===== src/rtl/kmap_lut_engine.sv =====
// kmap_lut_engine
//   Runtime-reprogrammable truth-table evaluator for an N-input boolean
//   function with per-entry don't-care marking and a one-stage registered
//   valid/ready pipeline.
//
// Ports
//   clk, reset          clock; synchronous active-high reset
//   cfg_we/addr/val/care table entry write (value + care bit)
//   dc_mode             don't-care policy: 0 force 0, 1 force 1,
//                       2 hold last emitted f, 3 hold and flag f_dc
//   in_valid/in_ready/x input vector handshake
//   out_valid/out_ready output handshake
//   f, f_dc             evaluated value, don't-care flag (mode 3 only)
//   cnt_clr, dc_cnt     clear / saturating count of don't-care accepts
//
// state       | meaning
// out_valid=0 | output stage empty, accepts freely
// out_valid=1 | f/f_dc held until out_ready; refilled on same edge if
//             | a new vector is accepted
module kmap_lut_engine #(
  parameter int unsigned N = 4,
  parameter logic [(1<<N)-1:0] RESET_VAL  = 16'h5850,
  parameter logic [(1<<N)-1:0] RESET_CARE = 16'h5BD4,
  parameter int unsigned CNT_W = 8
) (
  input  logic             clk,
  input  logic             reset,
  input  logic             cfg_we,
  input  logic [N-1:0]     cfg_addr,
  input  logic             cfg_val,
  input  logic             cfg_care,
  input  logic [1:0]       dc_mode,
  input  logic             in_valid,
  output logic             in_ready,
  input  logic [N-1:0]     x,
  output logic             out_valid,
  input  logic             out_ready,
  output logic             f,
  output logic             f_dc,
  input  logic             cnt_clr,
  output logic [CNT_W-1:0] dc_cnt
);

  localparam int unsigned DEPTH = 1 << N;
  localparam logic [CNT_W-1:0] CNT_MAX = {CNT_W{1'b1}};

  logic [DEPTH-1:0] val_q, val_d;
  logic [DEPTH-1:0] care_q, care_d;
  logic             out_valid_q, out_valid_d;
  // f_q doubles as the hold register: both are reset to 0 and both take
  // the new value on every accept, so a separate copy would be redundant.
  logic             f_q, f_d;
  logic             f_dc_q, f_dc_d;
  logic [CNT_W-1:0] dc_cnt_q, dc_cnt_d;

  logic accept;
  logic entry_val, entry_care;

  assign in_ready   = !out_valid_q || out_ready;
  assign accept     = in_valid && in_ready;
  // Read from the registered table so a same-cycle write is not visible.
  assign entry_val  = val_q[x];
  assign entry_care = care_q[x];

  always_comb begin
    val_d       = val_q;
    care_d      = care_q;
    out_valid_d = out_valid_q;
    f_d         = f_q;
    f_dc_d      = f_dc_q;
    dc_cnt_d    = dc_cnt_q;

    if (cfg_we) begin
      val_d[cfg_addr]  = cfg_val;
      care_d[cfg_addr] = cfg_care;
    end

    if (accept) begin
      out_valid_d = 1'b1;
      f_dc_d      = 1'b0;
      if (entry_care) begin
        f_d = entry_val;
      end else begin
        case (dc_mode)
          2'd0: f_d = 1'b0;
          2'd1: f_d = 1'b1;
          2'd2: f_d = f_q;
          default: begin
            f_d    = f_q;
            f_dc_d = 1'b1;
          end
        endcase
      end
    end else if (out_ready) begin
      out_valid_d = 1'b0;
    end

    if (cnt_clr) begin
      dc_cnt_d = '0;
    end else if (accept && !entry_care && dc_cnt_q != CNT_MAX) begin
      dc_cnt_d = dc_cnt_q + CNT_W'(1);
    end
  end

  always_ff @(posedge clk) begin
    if (reset) begin
      val_q       <= RESET_VAL;
      care_q      <= RESET_CARE;
      out_valid_q <= 1'b0;
      f_q         <= 1'b0;
      f_dc_q      <= 1'b0;
      dc_cnt_q    <= '0;
    end else begin
      val_q       <= val_d;
      care_q      <= care_d;
      out_valid_q <= out_valid_d;
      f_q         <= f_d;
      f_dc_q      <= f_dc_d;
      dc_cnt_q    <= dc_cnt_d;
    end
  end

  assign out_valid = out_valid_q;
  assign f         = f_q;
  assign f_dc      = f_dc_q;
  assign dc_cnt    = dc_cnt_q;

endmodule

===== config.mk =====
export PLATFORM = ihp-sg13g2
export DESIGN_NAME = kmap_lut_engine
export DESIGN_NICKNAME = d
export VERILOG_FILES = /design/src/rtl/kmap_lut_engine.sv
export SDC_FILE = /design/constraint.sdc
export NUM_CORES = 1
export LEC_CHECK = 0
export BUFFER_PORTS_ARGS = -buffer_cell sg13g2_buf_1
export CORE_UTILIZATION = 55
export CTS_BUF_LIST = sg13g2_buf_16
export DETAILED_ROUTE_END_ITERATION = 16
export GPL_TIMING_DRIVEN = 0
export PLACE_DENSITY = 0.85
export SLEW_MARGIN = 10
export SYNTH_ARGS = -nofsm -noshare
export SYNTH_HDL_FRONTEND = slang
export SYNTH_SLANG_ARGS = --single-unit
export TNS_END_PERCENT = 20

===== constraint.sdc =====
create_clock -name clk -period 1.43 [get_ports clk]
set_input_delay 0.143 -clock clk [delete_from_list [all_inputs] [get_ports clk]]
set_output_delay 0.143 -clock clk [all_outputs]
set_load 0.1 [all_outputs]

==> reports/metrics.csv <==
stage,metric,value,unit
run_status,status,finished clean,
worst_setup_path,critical path launch point type,input port,
placed_design,HPWL after detailed placement,6200,um
yosys,#FFs+latches synth,43,
placed_design,routability congestion estimate,0.482,
placed_design,Placed Area,4920,um^2
global_route,Metal3 usage,11.0,%
hold_path,hold path endpoint,out_valid,
finish,design area,5400,um^2
timing,worst hold slack,0.156,ns
timing,skew final,0.00455,ns
timing,Hold Fails Final Rpt,0,
finish,Area Overhead vs Synth,25.0,%
floorplan,core area,7680,um^2
yosys,"Seq/Total Area, Yosys",48.7,%
clock_tree,clock latency on the worst-skew pair,0.16,ns
finish,# fillers,347,
floorplan,die area,15300,um^2
finish,share of cells above drive strength 1,5.93,%
clock_tree,clk sink count,43,
global_route,GRT overflow,0,
yosys,Syn Inst Count,243,
worst_setup_path,launch point of the worst reg-to-reg path,care_q[10],
yosys,commonest register cell after synthesis,dfrbpq_1,
timing,total negative slack,0,ns
detailed_routing,Post-DRT Antenna Nets,0,
worst_setup_path,Worst setup EP type,flop,
detailed_routing,DR vias,2016,
finish,area occupied by multi-input gates,1990,um^2
worst_setup_path,Critical path origin,x[3],
floorplan,Die X,124,um
finish,non-filler cells in the finished layout,337,
global_route,initial antenna violation count,0,
yosys,Post-Syn Area,4320,um^2
worst_setup_path,"Top cell by count, worst path",buf_8,
global_route,largest net degree at the start of global routing,9,
worst_setup_path,"CP delay by family, top",multiplexers,
global_route,global-route wire length before repair,13700,um
finish,Register Area,2110,um^2
global_route,busiest grt layer,Metal2,
floorplan,num rows,23,
worst_setup_path,CP cell instances,buf_4 -> buf_16 -> buf_8 -> mux2_1 -> mux4_1 -> mux2_1 -> buf_8 -> buf_8 -> buf_8 -> o21ai_1 -> nor2b_1,
worst_setup_path,R2R depth,8,
worst_setup_path,R2R Setup Slk,0.15,ns
flow_run,max-cap violation count,0,
clock_tree,Root Buffer,buf_16,
placed_design,I/O Buffers,26,
yosys,distinct cell type count after synthesis,27,
detailed_routing,residual DRC count,0,
power,Peak VDD IR,3.62,mV
hold_path,hold path cells,3,
placed_design,Inst Count DP,322,
clock_tree,setup bufs post-CTS,0,
worst_setup_path,CP arrival,1.39,ns
yosys,Synth warnings,1,
worst_setup_path,"slowest stage cell, crit path",mux4_1,
clock_tree,H-tree depth,3,
detailed_routing,DRT iter0 DRCs,192,
clock_tree,Num CTS Buffers,9,
detailed_routing,final WL,8230,um
hold_path,hold crit path type,input port to flop,
worst_setup_path,Required @ worst endpoint,1.47,ns
power,Static Leak,177,nW
worst_setup_path,RR Endpoint,f_dc,
detailed_routing,routed len/inst,24.4,um
timing,Tcrit/Tclk final,94.8,%
timing,Worst Max-Slew Pin Slew,0.422,ns
power,Power Dens Cells,586,nW/um^2
hold_path,hold path start,in_valid,
timing,RSZ-0062 raised after global routing,no,
global_route,vias in the first global route,2050,
finish,nets,350,
detailed_routing,DRT Pass-1 Iters,4,
worst_setup_path,max incr delay on CP,0.20,ns
timing,Max Freq,0.738,GHz
timing,Max Slew Vio Count,0,
yosys,syn avg cell area,17.8,um^2
worst_setup_path,Worst Path Buf+Inv,6,
global_route,grt Metal2 use,22.0,%
clock_tree,CTS tree,built,
clock_tree,CTS max path bufs,2,
detailed_routing,Via density,5.98,
timing,max-fanout violation count,0,
timing,Relative slew margins,83.2,%
finish,# diodes,0,
floorplan,die height,124,um
global_route,Metal4 Use GR,0.677,%
timing,post-route minimum period,1.36,ns
timing,final setup vio count,0,
clock_tree,register clock-pin slew on the reported worst setup and hold paths,0.02,ns
floorplan,Initial Util,56.3,%
floorplan,I/O pin cnt,30,
worst_setup_path,critical path type,input port to flop,
global_route,GRT Resource Usage Total,8.02,%
worst_setup_path,critical-path maximum fanout,8,
floorplan,# Taps,0,
==> how the worst max path moves through the flow <==
stage | end | slack [ns] | cells after the start
finish | f_dc | 0.07 | 11
global route | f_dc | 0.001 | 11
CTS | f_dc | 0.02 | 12
detailed placement | f_dc | -0.58 | 12
global placement | f_dc | 0.05 | 9
floorplan | f_dc | -0.14 | 7
==> through the flow <==
stage	utilization (%)	worst slack, ns	power, W
detailed placement	64.0	-0.581	0.00184
CTS	70.3	0.0229	0.00317
finish	70.4	0.0750	0.00316
global placement	63.0	0.0502	0.00182
global route	70.4	0.00112	0.00325
floorplan	-	-0.143	0.00178
==> what timing repair did <==
item,4_1_cts,5_1_grt
cloned,0,0
pin swaps,1,1
hold buffers,0,0
gates resized for setup,8,3
endpoints found under the hold margin,0,0
setup endpoints to repair,10,7
==> final cells by class <==
cell class / count / share of cell area (%)
sequential: 43 / 39.0
multi-input combinational: 176 / 36.9
clock buffer: 9 / 7.56
timing repair buffer: 37 / 6.01
tie: 43 / 5.78
buffer: 13 / 3.16
inverter: 9 / 0.907
clock inverter: 7 / 0.705
==> power breakdown <==
group          switching, W  internal, W  total [W]
Combinational      0.000139     0.000101   0.000240
Clock              0.000392     0.000928    0.00132
Sequential       0.00000629      0.00160    0.00160
Total              0.000537      0.00263    0.00316
==> synthesized netlist by cell type (2+ instances only) <==
cell type | instances | area, um^2
a21oi_1 | 22 | 200
and2_1 | 4 | 36.3
buf_1 | 9 | 65.3
buf_2 | 2 | 18.1
dfrbpq_1 | 43 | 2110
inv_1 | 9 | 49.0
mux2_1 | 26 | 472
mux4_1 | 6 | 229
nand2_1 | 20 | 145
nand2b_1 | 10 | 90.7
nand3_1 | 7 | 63.5
nand4_1 | 4 | 43.5
nor2_1 | 15 | 109
nor2b_1 | 6 | 54.4
nor3_1 | 8 | 72.6
o21ai_1 | 23 | 209
or2_1 | 15 | 136
or3_1 | 5 | 63.5
==> placed cells by master, fill, tap and decap left out, drive strengths merged <==
master | Yosys | routed
a21oi | 22 | 22
dfrbpq | 43 | 43
nand4 | 4 | 4
nor2 | 15 | 15
mux4 | 6 | 6
nand3b | 1 | 1
nand2b | 10 | 10
and2 | 4 | 4
o21ai | 23 | 23
inv | 9 | 16
tiehi | 1 | 43
nor2b | 6 | 6
or2 | 15 | 15
a221oi | 1 | 1
or4 | 1 | 1
or3 | 5 | 5
buf | 14 | 59
and3 | 1 | 1
mux2 | 26 | 26
nor3 | 8 | 8
and4 | 1 | 1
nand2 | 20 | 20
nand3 | 7 | 7
==> sequential cells by signal, summed over array words and instances, names as in the netlist <==
name / count
care_q: 16
f: 1
dc_cnt: 8
f_dc: 1
out_valid: 1
val_q: 16
==> worst min-delay path: stages <==
cell	delay, ns
buf_1	0.06
inv_1	0.03
a21oi_1	0.05
==> metal layers <==
metal / vias up / routed length (um)
Metal2: 884 / 4240
Metal3: 98 / 3310
Metal1: 1032 / -
Metal4: 2 / 668
Metal5: - / 14
==> cell families after synthesis <==
| family | count (synthesis) | synth area share [%] |
|---|---|---|
| simple gates | 98 | 20.1 |
| flops | 43 | 48.7 |
| buf+inv | 23 | 5.00 |
| mux | 32 | 16.2 |
| compound gates | 46 | 9.78 |
| other cells | 1 | 0.168 |
Power figures use the tool's default switching activity.
